===== src/rtl/mem_access_ctrl.sv =====
// Purpose: single-outstanding load/store initiator for a word-organised data memory, RMW for sub-word stores.
// Latency: accept->resp 1 (error), 2 (load, word store), 3 (sub-word store) cycles.
// Backpressure: req_ready low while busy (requests ignored); no response backpressure.
module mem_access_ctrl #(
    parameter int ADDR_WIDTH = 12
) (
    input  logic                  clk,
    input  logic                  clr,
    input  logic                  req_valid,
    output logic                  req_ready,
    input  logic                  req_we,
    input  logic [1:0]            req_mode,
    input  logic                  req_unsigned,
    input  logic [ADDR_WIDTH-1:0] req_addr,
    input  logic [31:0]           req_wdata,
    output logic                  resp_valid,
    output logic [31:0]           resp_rdata,
    output logic                  resp_err,
    output logic [ADDR_WIDTH-1:0] mem_addr,
    output logic [31:0]           mem_wdata,
    output logic [1:0]            mem_mode,
    output logic                  mem_str,
    output logic                  mem_sel,
    input  logic [31:0]           mem_rdata
);

    typedef enum logic [1:0] {IDLE, RD, WR, RSP} state_t;

    state_t                state;
    logic                  we_q;
    logic [1:0]            mode_q;
    logic                  uns_q;
    logic [ADDR_WIDTH-1:0] addr_q;
    logic [31:0]           wdata_q;
    logic [31:0]           word_q;
    logic                  req_err;

    assign req_err = (req_mode == 2'b11) ||
                     (req_mode == 2'b01 && req_addr[0]) ||
                     (req_mode == 2'b10 && req_addr[1:0] != 2'b00);

    function automatic logic [31:0] extract(input logic [31:0] w, input logic [1:0] mode,
                                            input logic [1:0] lo, input logic uns);
        logic [7:0]  b;
        logic [15:0] h;
        b = w[{lo, 3'b000} +: 8];
        h = lo[1] ? w[31:16] : w[15:0];
        case (mode)
            2'b00:   extract = uns ? {24'b0, b} : {{24{b[7]}}, b};
            2'b01:   extract = uns ? {16'b0, h} : {{16{h[15]}}, h};
            default: extract = w;
        endcase
    endfunction

    function automatic logic [31:0] merge(input logic [31:0] w, input logic [31:0] d,
                                          input logic [1:0] mode, input logic [1:0] lo);
        logic [31:0] m;
        m = w;
        case (mode)
            2'b00:   m[{lo, 3'b000} +: 8] = d[7:0];
            2'b01:   m[{lo[1], 4'b0000} +: 16] = d[15:0];
            default: m = d;
        endcase
        merge = m;
    endfunction

    always_ff @(posedge clk) begin
        if (clr) begin
            state      <= IDLE;
            req_ready  <= 1'b1;
            resp_valid <= 1'b0;
            resp_rdata <= '0;
            resp_err   <= 1'b0;
            we_q       <= 1'b0;
            mode_q     <= '0;
            uns_q      <= 1'b0;
            addr_q     <= '0;
            wdata_q    <= '0;
            word_q     <= '0;
        end else begin
            case (state)
                IDLE: begin
                    if (req_valid) begin
                        we_q      <= req_we;
                        mode_q    <= req_mode;
                        uns_q     <= req_unsigned;
                        addr_q    <= req_addr;
                        wdata_q   <= req_wdata;
                        req_ready <= 1'b0;
                        if (req_err) begin
                            state      <= RSP;
                            resp_valid <= 1'b1;
                            resp_err   <= 1'b1;
                        end else if (req_we && req_mode == 2'b10) begin
                            state <= WR;
                        end else begin
                            state <= RD;
                        end
                    end
                end
                RD: begin
                    word_q <= mem_rdata;
                    if (we_q) begin
                        state <= WR;
                    end else begin
                        state      <= RSP;
                        resp_valid <= 1'b1;
                        resp_rdata <= extract(mem_rdata, mode_q, addr_q[1:0], uns_q);
                    end
                end
                WR: begin
                    state      <= RSP;
                    resp_valid <= 1'b1;
                end
                default: begin
                    state      <= IDLE;
                    req_ready  <= 1'b1;
                    resp_valid <= 1'b0;
                    resp_rdata <= '0;
                    resp_err   <= 1'b0;
                end
            endcase
        end
    end

    // Strobes are gated by clr so a reset landing in WR never writes.
    always_comb begin
        mem_mode  = 2'b10;
        mem_sel   = 1'b0;
        mem_str   = 1'b0;
        mem_addr  = '0;
        mem_wdata = '0;
        if (state == RD || state == WR) begin
            mem_sel  = !clr;
            mem_addr = addr_q;
        end
        if (state == WR) begin
            mem_str   = !clr;
            mem_wdata = merge(word_q, wdata_q, mode_q, addr_q[1:0]);
        end
    end

endmodule

===== config.mk =====
export PLATFORM = ihp-sg13g2
export DESIGN_NAME = mem_access_ctrl
export DESIGN_NICKNAME = d
export VERILOG_FILES = /design/src/rtl/mem_access_ctrl.sv
export SDC_FILE = /design/constraint.sdc
export NUM_CORES = 1
export LEC_CHECK = 0
export CAP_MARGIN = 5
export CORE_MARGIN = 20
export CORE_UTILIZATION = 55
export DETAILED_ROUTE_END_ITERATION = 10
export DONT_BUFFER_PORTS = 1
export GPL_TIMING_DRIVEN = 0
export PLACE_DENSITY = 0.87
export SYNTH_ARGS = -nofsm -noshare
export SYNTH_HDL_FRONTEND = slang
export SYNTH_SLANG_ARGS = --single-unit

===== constraint.sdc =====
create_clock -name clk -period 1 [get_ports clk]
set_input_delay 0.2 -clock clk [delete_from_list [all_inputs] [get_ports clk]]
set_output_delay 0.2 -clock clk [all_outputs]
set_load 0.005 [all_outputs]

==> summary.md, run 1 <==
| Metric | Value |
|---|---|
| Status | stopped before the end |
| Exit stage | global routing (5_1_grt) |
| First error in the log | [ERROR DPL-0033] detailed placement checks failed during check placement. |
| Maximum clock insertion buffer count | 3 |
| Worst endpoint pin kind | output port |
| Die Span Y | 186 µm |
| Total number of clock tree sinks | 117 |
| Number of standard-cell rows in the floorplan | 37 |
| Number of instances in the placed design | just over 900 |
| Ys Warns | 1 |
| Share of the synthesized area in the top cell type | between 40 and 50% |
| Top cells by instance count after synthesis | sg13g2_nand2_1, sg13g2_a21oi_1, sg13g2_dfrbpq_1, sg13g2_a22oi_1, sg13g2_a221oi_1 |
| Sequential cell area fraction in the yosys report | 48.9% |
| Average footprint of a synthesized cell | 15.7 µm² |
| Root Driver | sg13g2_buf_8 |
| Synthesized instance count | between 700 and 800 |
| Worst EP post-GRT repair | mem_wdata[18] |
| Most used flip-flop cell after synthesis | sg13g2_dfrbpq_1 |
| Clock buffers created by TritonCTS | 49 |
| Largest cells by area after synthesis | sg13g2_dfrbpq_1, sg13g2_nand2_1, sg13g2_a21oi_1 |
| Maximum level of the CTS H-tree | 5 |
| Largest net degree at the start of global routing | 17 |
| Pre-CTS WS | -749 ps |
| Die Wd | 186 µm |
| Unique cell type count in the Yosys netlist | 33 |
| Most common cell in the synthesized netlist | sg13g2_nand2_1 |
| Mapped Area | 0.0117 mm² |
| Initial cell density of the core | 57.6% |
| Number of input and output port buffers inserted | 0 |
| Half-perimeter wire length after placement | about 25 mm |
| Antenna violations before repair | 0 |
| Largest area contributor in the netlist | sg13g2_dfrbpq_1 |
| Io pins | 166 |
| Seq cells post-synth | about 120 |
| RePlAce Congestion | 0.555 |
| Cell area after placement | 0.0131 mm² |
[logic make-up after synthesis]
logic type,Yosys count,share of synthesized area (%)
other cells,2,0.124
simple gates,298,19.9
buf+inv,84,8.66
compound gates,234,20.7
mux,10,1.72
flops,117,48.9
[per-stage QoR]
step / hold WS, ps / setup TNS, ps
floorplan: 270 / -246
global placement: 284 / -7210
detailed placement: 289 / -68810
CTS: 2.01 / -33640
[repair_timing]
item / in CTS
hold buffers: 80
gates resized for setup: 352
hold endpoints to repair: 87
setup buffers: 68
setup endpoints to repair: 159
pin swaps: 137
==> run 2, diff against run 1 <==
--- a/config.mk
+++ b/config.mk
@@ -7,11 +7,11 @@
 export LEC_CHECK = 0
 export CAP_MARGIN = 5
 export CORE_MARGIN = 20
-export CORE_UTILIZATION = 55
+export CORE_UTILIZATION = 40
 export DETAILED_ROUTE_END_ITERATION = 10
 export DONT_BUFFER_PORTS = 1
 export GPL_TIMING_DRIVEN = 0
-export PLACE_DENSITY = 0.87
+export PLACE_DENSITY_LB_ADDON = 0.15
 export SYNTH_ARGS = -nofsm -noshare
 export SYNTH_HDL_FRONTEND = slang
 export SYNTH_SLANG_ARGS = --single-unit
==> constraint.sdc (replaced) <==
create_clock -name clk -period 1.3 [get_ports clk]
set_input_delay 0.26 -clock clk [delete_from_list [all_inputs] [get_ports clk]]
set_output_delay 0.26 -clock clk [all_outputs]
set_load 0.005 [all_outputs]
==> summary.md, run 2 <==
| Metric | Value |
|---|---|
| Vias in the first global route | 6711 |
| Mapped Area | 0.0117 mm² |
| Class of the most critical hold timing path | in2reg |
| Half-perimeter wire length after placement | 28.2 mm |
| Average footprint of a synthesized cell | 15.7 µm² |
| Number of input and output port buffers inserted | 0 |
| Max Cap Viol | 0 |
| Final slew viol count | 0 |
| RePlAce Congestion | 0.555 |
| Average wire per cell in the routed design | 33.6 µm |
| Master of the slowest instance on the critical path | sg13g2_dfrbpq_2 |
| Proportion of layout cells with a drive suffix above 1 | between 20% and 30% |
| Global-route wire length before repair | 52.5 mm |
| Registers with the most flip-flops | resp_rdata x32, wdata_q x32, word_q x32 |
| Highest cell delay on the worst timing path | 210 ps |
| Clock tree from TritonCTS | built |
| Status | finished, violations left |
| Unique cell type count in the Yosys netlist | 33 |
| Total number of clock tree sinks | around 120 |
| CP endpoint kind | primary output |
| Overall die area | 0.0446 mm² |
| Top cells by instance count after synthesis | sg13g2_nand2_1, sg13g2_a21oi_1, sg13g2_dfrbpq_1, sg13g2_a22oi_1, sg13g2_a221oi_1 |
| Initial cell density of the core | between 40% and 50% |
| Drt first-iter violations | 543 |
| Clock network latency to the later pin of the worst-skew pair | 370 ps |
| Number of instances in the placed design | 919 |
| Pre-CTS WS | -463 ps |
| Final setup violation count | 46 |
| Share of the synthesized area in the top cell type | between 40% and 50% |
| Residual antenna-violating net count after detailed routing | 0 |
| Core Util, Final | between 50% and 60% |
| Layout-stage area growth over the synthesis result | 44.4% |
| IR Drop Worst-Case VDD | 12.5 mV |
| Total routed wire length on the Metal2 layer | 18.2 mm |
| Smallest hold slack | roughly 14 ps |
| Metal4 WL post-DR | 2.26 mm |
| Maximum level of the CTS H-tree | 5 |
| Clock transition at the register clock pins on the worst setup and hold paths after CTS | approximately 20 ps |
| Number of optimization iterations in the first detailed-route pass | 5 |
| Post-route insts no fill | 1097 |
| Unrepaired setup endpoints after global routing | true |
| Commonest cells after routing, fill and taps aside | sg13g2_nand2_1, sg13g2_tiehi, sg13g2_dfrbpq_1, sg13g2_buf_1, sg13g2_a21oi_1 |
| Leakage dissipation | roughly 850 nW |
| Most frequent standard cell in the layout excluding fill and tap cells | sg13g2_nand2_1 |
| Vias | 6768 |
| Worst path required time | 1040 ps |
| Number of standard-cell rows in the floorplan | 44 |
| Ys Warns | 1 |
| Synthesized instance count | 745 |
| Sequential cell area fraction in the yosys report | 48.9% |
| Maximum clock insertion buffer count | 3 |
| Largest fanout on the critical path | 8 |
| Worst setup SP type | register |
| Largest cells by area after synthesis | sg13g2_dfrbpq_1, sg13g2_nand2_1, sg13g2_a21oi_1 |
| Period utilization | 121% |
| Antenna violations before repair | 0 |
| Path type of the worst setup path | reg2out |
| Most used flip-flop cell after synthesis | sg13g2_dfrbpq_1 |
| Root Driver | sg13g2_buf_8 |
| Worst Reg2Reg Path Length in Cells | 12 |
| Die Span Y | 211 µm |
| Clock period minus worst slack | approximately 1600 ps |
| Number of nets in the layout | 1171 |
| Seq cells post-synth | 117 |
| Largest net degree at the start of global routing | 17 |
| Hold violation count in the final report | 0 |
| Via density | 6.17 |
| Die Wd | 211 µm |
| Total grt overflow | 0 |
| Achievable frequency | around 0.64 GHz |
| Amount of wire on Metal3 after detailed routing | 16.4 mm |
| Worst setup slack after layout | -267 ps |
| Total global routing track utilization | between 10% and 20% |
| Series of cell instances along the critical path | nor2b_2 -> buf_8 -> buf_16 -> o21ai_1 -> a21o_1 -> a21oi_2 |
| Total of fill cells in the finished design | 1485 |
| Diodes inserted | 0 |
| Remaining routing DRC violations | 0 |
| Fin Setup TNS | -6960 ps |
| Slew @ Worst Pin | around 280 ps |
| Largest area contributor in the netlist | sg13g2_dfrbpq_1 |
| Fin Clk Skew | 9.69 ps |
| Data arrival time at the worst-slack endpoint | between 1000 and 1500 ps |
| Core area | 0.0284 mm² |
| Most common cell in the synthesized netlist | sg13g2_nand2_1 |
| Detailed Route WL | between 30 and 40 mm |
| Number of max-fanout violations in the final report | 1 |
| Io pins | 166 |
| Clock buffers created by TritonCTS | 49 |
| Highest routing layer actually used | Metal5 |
| Number of cells traversed by the worst hold path | 2 |
| Power per standard cell area | 722 mW/mm² |
| Normalized max-slew margin | 88.7% |
| Tap cells | 0 |
| Violated checks | max-fanout violations, negative setup slack |
==> run 2: what timing repair did <==
item,in CTS,in global routing
hold buffers,48,11
setup buffers,43,48
resized for setup,168,59
setup endpoints to repair,135,104
endpoints found under the hold margin,48,11
pin swaps,60,33
==> run 2: path summary, 6_finish.rpt <==
path	startpoint	endpoint	slack, ps
setup / recovery	addr_q[0]$_SDFFE_PP0P_	mem_wdata[21]	-270
hold / removal	mem_rdata[18]	word_q[18]$_SDFFE_PP0P_	10
setup reg to reg	addr_q[1]$_SDFFE_PP0P_	resp_rdata[0]$_SDFFE_PP0P_	-30
hold reg to reg	addr_q[2]$_SDFFE_PP0P_	addr_q[2]$_SDFFE_PP0P_	300
==> run 2: routing by layer <==
layer	track usage, %	vias up
Metal1	-	3249
Metal2	26.9	3181
Metal3	17.0	336
Metal4	0.169	2
Metal5	0	-
==> run 2: final cells by class <==
cell class / count / area (µm²) / area share, %
buffer: 58 / 787 / 4.65
clock buffer: 49 / 1500 / 8.89
clock inverter: 11 / 59.9 / 0.354
inverter: 11 / 79.8 / 0.472
multi-input combinational: 542 / 5290 / 31.2
sequential: 117 / 5740 / 33.9
tie: 119 / 864 / 5.10
timing repair buffer: 190 / 2600 / 15.3
==> run 2: cell families after synthesis <==
kind of cell           count (synthesis)  share of synthesized area [%]
AND/OR/NAND/NOR                      298                           19.9
AO/OA/AOI/OAI                        234                           20.7
flip-flops                           117                           48.9
buffers and inverters                 84                           8.66
multiplexers                          10                           1.72
other                                  2                          0.124
==> run 2: metrics by stage <==
stage / area, µm² / total power [mW]
after detailed placement: 13000 / 6.59
final: 16900 / 12.2
after global routing: 16900 / 12.6
after floorplan: 12600 / 6.16
after CTS: 16400 / 12.1
after global placement: 12600 / 6.47
==> run 2: power breakdown <==
group,switching (mW),internal [mW]
Combinational,0.875,0.819
Sequential,0.161,5.24
Clock,1.46,3.67
==> run 2: worst max-delay path: cells and delay by family, from the launching register on <==
kind            cells  cell delay [ps]
compound gates      3              380
simple gates        1              180
buf+inv             2              180
flops               1              210
Note: power is estimated with default switching activity, not from simulation.
==> run 3, diff against run 2 <==
--- a/config.mk
+++ b/config.mk
@@ -12,6 +12,7 @@
 export DONT_BUFFER_PORTS = 1
 export GPL_TIMING_DRIVEN = 0
 export PLACE_DENSITY_LB_ADDON = 0.15
+export REMOVE_ABC_BUFFERS = 1
 export SYNTH_ARGS = -nofsm -noshare
 export SYNTH_HDL_FRONTEND = slang
 export SYNTH_SLANG_ARGS = --single-unit
==> summary.md, run 3 (synthesis results as in run 2) <==
| Metric | Value |
|---|---|
| Layout-stage area growth over the synthesis result | 42.2% |
| Fin Clk Skew | 12.2 ps |
| Core area | 0.0284 mm² |
| Leakage dissipation | 867 nW |
| Proportion of layout cells with a drive suffix above 1 | 18.7% |
| Path type of the worst setup path | reg2out |
| Highest cell delay on the worst timing path | between 200 and 250 ps |
| Detailed Route WL | 34.9 mm |
| Max Cap Viol | 0 |
| Smallest hold slack | -31.2 ps |
| Achievable frequency | between 0.6 and 0.7 GHz |
| Diodes inserted | 0 |
| Initial cell density of the core | between 40 and 50% |
| Status | finished, violations left |
| Number of input and output port buffers inserted | 0 |
| Total grt overflow | 0 |
| Clock buffers created by TritonCTS | 49 |
| Final slew viol count | 0 |
| Residual antenna-violating net count after detailed routing | 0 |
| Io pins | around 170 |
| Origin of the worst min-delay path | clr |
| Clock network latency to the later pin of the worst-skew pair | 370 ps |
| Worst setup slack after layout | -303 ps |
| Average wire per cell in the routed design | 32.7 µm |
| Master of the slowest instance on the critical path | sg13g2_dfrbpq_2 |
| Most frequent standard cell in the layout excluding fill and tap cells | sg13g2_nand2_1 |
| Largest fanout on the critical path | 6 |
| Antenna violations before repair | 0 |
| Unrepaired setup endpoints after global routing | true |
| Slew @ Worst Pin | 333 ps |
| CP endpoint kind | primary output |
| Class of the most critical hold timing path | in2reg |
| Worst setup SP type | register |
| Global-route wire length before repair | 50.5 mm |
| Overall die area | 0.0446 mm² |
| Data arrival time at the worst-slack endpoint | 1340 ps |
| Clock tree from TritonCTS | built |
| Commonest cells after routing, fill and taps aside | sg13g2_nand2_1, sg13g2_tiehi, sg13g2_dfrbpq_1, sg13g2_a21oi_1, sg13g2_dlygate4sd3_1 |
| Largest delay share family, worst path | buffers and inverters |
| Hold violation count in the final report | 27 |
| Period utilization | 123% |
| Drt first-iter violations | 426 |
| Most used cell along the critical path | sg13g2_a21oi_2 |
| Remaining routing DRC violations | 0 |
| Half-perimeter wire length after placement | 25.1 mm |
| Series of cell instances along the critical path | buf_1 -> nand2b_2 -> buf_8 -> a21oi_2 -> buf_2 -> nand2_2 -> a21oi_2 |
| Number of buffers and inverters on the critical path | 3 |
| Registers with the most flip-flops | resp_rdata x32, wdata_q x32, word_q x32 |
| IR Drop Worst-Case VDD | 9.43 mV |
| Clock transition at the register clock pins on the worst setup and hold paths after CTS | 20 ps |
| Pre-CTS WS | -853 ps |
| Tap cells | 0 |
| Number of optimization iterations in the first detailed-route pass | 5 |
| Normalized max-slew margin | approximately 87% |
| Root Driver | sg13g2_buf_8 |
| Start point of the critical path | addr_q[0]$_SDFFE_PP0P_ |
| Worst R2R End | resp_rdata[29]$_SDFFE_PP0P_ |
| Die Span Y | roughly 210 µm |
| Total stage count of the critical path | 7 |
| Worst Reg2Reg Path Length in Cells | 10 |
| Worst flop-to-flop path startpoint | state[0]$_SDFFE_PP0P_ |
| Power per standard cell area | 726 mW/mm² |
| Via density | 6.07 |
| Maximum clock insertion buffer count | 3 |
| Number of standard-cell rows in the floorplan | 44 |
| Number of nets in the layout | 1142 |
| RePlAce Congestion | 0.577 |
| Largest net degree at the start of global routing | just over 70 |
| Vias | 6484 |
| Register-to-register setup slack | 40 ps |
| Vias in the first global route | 6550 |
| Total global routing track utilization | 10.2% |
| Violated checks | negative hold slack, max-fanout violations, negative setup slack |
| Die Wd | 211 µm |
| Number of max-fanout violations in the final report | 1 |
| Maximum level of the CTS H-tree | 5 |
| Worst path required time | 1040 ps |
| CP Capture Point | mem_wdata[0] |
| Final setup violation count | 43 |
| Total number of clock tree sinks | ~120 |
| Clock period minus worst slack | 1600 ps |
[run 3: power by group]
group	internal [mW]	switching (mW)	total, mW
logic	0.762	0.830	1.59
registers	5.24	0.136	5.38
clock network	3.67	1.46	5.13
[run 3: worst min-delay path by stage]
stage,to,slack [ps],cells past startpoint
after floorplan,wdata_q[16]$_SDFFE_PP0P_,270,2
after global placement,wdata_q[26]$_SDFFE_PP0P_,280,2
after detailed placement,wdata_q[30]$_SDFFE_PP0P_,290,2
after CTS,word_q[2]$_SDFFE_PP0P_,0.1,2
after global routing,word_q[29]$_SDFFE_PP0P_,5,2
final,word_q[9]$_SDFFE_PP0P_,-30,1
[run 3: per-stage QoR]
stage | total power [mW] | cells | util, % | cell area (µm²) | setup TNS [ps]
final | 12.1 | 1068 | 58.6 | 16700 | -8700
after global routing | 12.5 | 1068 | 58.6 | 16700 | -12130
after global placement | 6.21 | 789 | 40.9 | 11600 | -90000
after CTS | 12.0 | 1032 | 56.9 | 16200 | -9320
after detailed placement | 6.36 | 864 | 42.8 | 12200 | -42460
after floorplan | 5.93 | 789 | - | 11600 | -8930
[run 3: worst register-to-register path, stage by stage, from the launching register on]
cell	delay, ps
sg13g2_dfrbpq_2	190
sg13g2_buf_8	80
sg13g2_inv_8	20
sg13g2_buf_1	70
sg13g2_buf_1	70
sg13g2_nor2_2	70
sg13g2_buf_2	150
sg13g2_nand2_2	80
sg13g2_buf_4	110
sg13g2_buf_2	130
sg13g2_a221oi_1	160
[run 3: cell type report]
cell class | instances | area [µm²]
Inverter | 11 | 76.2
Fill cell | 1490 | 11800
Clock inverter | 11 | 59.9
Sequential cell | 117 | 5740
Multi-Input combinational cell | 542 | 5210
Clock buffer | 49 | 1500
Tie cell | 119 | 864
Timing Repair Buffer | 219 | 3200
[run 3: timing repair]
item	4_1_cts	5_1_grt
setup buffers	52	22
endpoints found under the hold margin	64	10
pin swaps	61	35
endpoints found under the setup margin	122	84
resized for setup	180	26
hold buffers	65	10
[run 3: metal layers]
layer	routed length (µm)	part of all wire [%]	global-route usage, %
Metal2	17300	50	24.3
Metal3	15900	46	16.6
Metal4	1590	4.6	0.655
Metal5	98	0.28	0
==> run 4, diff against run 3 <==
--- a/config.mk
+++ b/config.mk
@@ -16,3 +16,4 @@
 export SYNTH_ARGS = -nofsm -noshare
 export SYNTH_HDL_FRONTEND = slang
 export SYNTH_SLANG_ARGS = --single-unit
+export TNS_END_PERCENT = 50
==> summary.md, run 4 (synthesis results as in run 2) <==
| Metric | Value |
|---|---|
| Number of standard-cell rows in the floorplan | 44 |
| Commonest cells after routing, fill and taps aside | sg13g2_nand2_1, sg13g2_tiehi, sg13g2_dfrbpq_1, sg13g2_a21oi_1 |
| Total of fill cells in the finished design | 1486 |
| Vias | about 6500 |
| Pre-CTS WS | -853 ps |
| Antenna violations before repair | 0 |
| Number of max-fanout violations in the final report | 1 |
| Maximum level of the CTS H-tree | 5 |
| Violated checks | negative hold slack, max-fanout violations, negative setup slack |
| Clock transition at the register clock pins on the worst setup and hold paths after CTS | 20 ps |
| Die Wd | roughly 210 µm |
| Worst flop-to-flop path startpoint | state[0]$_SDFFE_PP0P_ |
| Registers with the most flip-flops | resp_rdata x32, wdata_q x32, word_q x32 |
| Worst Reg2Reg Path Length in Cells | 10 |
| Normalized max-slew margin | 86.7% |
| Half-perimeter wire length after placement | 25.1 mm |
| Io pins | 166 |
| Drt first-iter violations | a little under 400 |
| Unrepaired setup endpoints after global routing | true |
| Hold violation count in the final report | 12 |
| Clk pwr share | a little over two fifths |
| Max Cap Viol | 0 |
| Slew @ Worst Pin | 334 ps |
| Cell area after placement | 0.0122 mm² |
| Data arrival time at the worst-slack endpoint | 1350 ps |
| Largest net degree at the start of global routing | a little over 70 |
| Comb power frac | around an eighth |
| Power per standard cell area | 725 mW/mm² |
| Net Switching | 2.41 mW |
| Final non-filler cell area | approximately 0.017 mm² |
| Achievable frequency | 0.620 GHz |
| Switching power share of the total | roughly 20% |
| Status | finished, violations left |
| RePlAce Congestion | 0.577 |
| Remaining routing DRC violations | 0 |
| Class of the most critical hold timing path | in2reg |
| Proportion of power drawn by flip-flops and latches | 44.5% |
| Fin Clk Skew | 10.2 ps |
| Origin of the worst min-delay path | clr |
| Diodes inserted | 0 |
| Core area | 0.0284 mm² |
| Worst setup SP type | register |
| Number of optimization iterations in the first detailed-route pass | 5 |
| CP endpoint kind | primary output |
| Residual antenna-violating net count after detailed routing | 0 |
| Clock network latency to the later pin of the worst-skew pair | 370 ps |
| IR Drop Worst-Case VDD | approximately 9.4 mV |
| Initial cell density of the core | about two fifths |
| Worst setup slack after layout | -312 ps |
| Most frequent standard cell in the layout excluding fill and tap cells | sg13g2_nand2_1 |
| Register-to-register setup slack | 40 ps |
| Clock buffers created by TritonCTS | 49 |
| Number of cells traversed by the worst hold path | 1 |
| Overall die area | 0.0446 mm² |
| Maximum clock insertion buffer count | 3 |
| Final slew viol count | 0 |
| Tap cells | 0 |
| Detailed Route WL | 34.8 mm |
| Total number of clock tree sinks | 117 |
| Endpoint of the worst hold-timing path | word_q[9]$_SDFFE_PP0P_ |
| Proportion of layout cells with a drive suffix above 1 | a little under a fifth |
| Smallest hold slack | -29.8 ps |
| Clock period minus worst slack | 1610 ps |
| Number of nets in the layout | 1144 |
| Layout-stage area growth over the synthesis result | 42.3% |
| Global-route wire length before repair | 50.6 mm |
| Vias in the first global route | 6568 |
| Number of input and output port buffers inserted | 0 |
| Via density | 6.06 |
| Path type of the worst setup path | reg2out |
| Total global routing track utilization | 10.2% |
| Die Span Y | 211 µm |
| Worst path required time | between 1000 and 1500 ps |
| Internal power | slightly below 10 mW |
| Leakage dissipation | slightly below 900 nW |
| Worst R2R End | resp_rdata[29]$_SDFFE_PP0P_ |
| Final setup violation count | 43 |
| Clock tree from TritonCTS | built |
| Average wire per cell in the routed design | 32.6 µm |
| Period utilization | 124% |
| Root Driver | sg13g2_buf_8 |
| Largest fanout on the critical path | 6 |
| Total grt overflow | 0 |
-- run 4: cell types whose count changed in the layout (fill, tap and decap cells not counted), sizes merged --
cell / previous run / this run
dlygate4sd3: 75 / 74
buf: 193 / 196
-- run 4: timing repair --
| item | CTS | global route |
|---|---|---|
| hold endpoints to repair | 64 | 9 |
| resized for setup | 182 | 26 |
| setup buffers | 52 | 24 |
| hold buffers | 65 | 9 |
| endpoints found under the setup margin | 122 | 94 |
| pin swaps | 60 | 35 |
-- run 4: per-stage QoR --
step / power, mW / utilization (%) / setup TNS [ps] / instances
2_1_floorplan: 5.93 / - / -8930 / 789
3_3_place_gp: 6.21 / 40.9 / -90000 / 789
3_5_place_dp: 6.36 / 42.8 / -42460 / 864
4_1_cts: 12.0 / 56.9 / -9330 / 1033
5_1_grt: 12.5 / 58.6 / -12300 / 1070
6_report: 12.1 / 58.6 / -8740 / 1070
-- run 4: worst max-delay path: stages (launching register included) --
cell and delay, ps:
sg13g2_dfrbpq_2 210, sg13g2_buf_1 120, sg13g2_nand2b_2 120, sg13g2_buf_8 120, sg13g2_a21oi_2 120, sg13g2_buf_2 130
sg13g2_nand2_2 50, sg13g2_a21oi_2 110
-- run 4: layout make-up --
| type | instances | area [µm²] | area share [%] |
|---|---|---|---|
| clock buffer | 49 | 1500 | 9.03 |
| multi-input combinational | 542 | 5210 | 31.3 |
| sequential | 117 | 5740 | 34.5 |
| clock inverter | 11 | 59.9 | 0.359 |
| tie | 119 | 864 | 5.18 |
| timing repair buffer | 221 | 3210 | 19.2 |
| inverter | 11 | 76.2 | 0.457 |
-- run 4: worst max path at each step --
stage | start | slack [ps] | to
final | addr_q[0]$_SDFFE_PP0P_ | -310 | mem_wdata[0]
after CTS | addr_q[1]$_SDFFE_PP0P_ | -300 | mem_wdata[26]
after global placement | mode_q[1]$_SDFFE_PP0P_ | -1140 | mem_wdata[6]
after floorplan | state[0]$_SDFFE_PP0P_ | -250 | resp_rdata[7]$_SDFFE_PP0P_
after global routing | addr_q[0]$_SDFFE_PP0P_ | -380 | mem_wdata[7]
after detailed placement | addr_q[1]$_SDFFE_PP0P_ | -850 | mem_wdata[26]
-- run 4: routing by layer --
| layer | share of wire [%] | wire length (µm) | vias to the layer above | GRT usage [%] |
|---|---|---|---|---|
| Metal4 | 5.0 | 1740 | 18 | 0.655 |
| Metal2 | 49 | 17100 | 3014 | 24.3 |
| Metal3 | 46 | 15900 | 247 | 16.6 |
| Metal5 | 0.20 | 68 | - | 0 |
| Metal1 | - | - | 3201 | - |
-- run 4: power by group through the flow --
stage | clock (mW) | combinational, mW | sequential (mW)
after global placement | 0 | 0.767 | 5.44
after detailed placement | 0 | 0.955 | 5.41
after floorplan | 0 | 0.557 | 5.38
after CTS | 5.16 | 1.47 | 5.38
after global routing | 5.38 | 1.72 | 5.40
final | 5.12 | 1.59 | 5.38
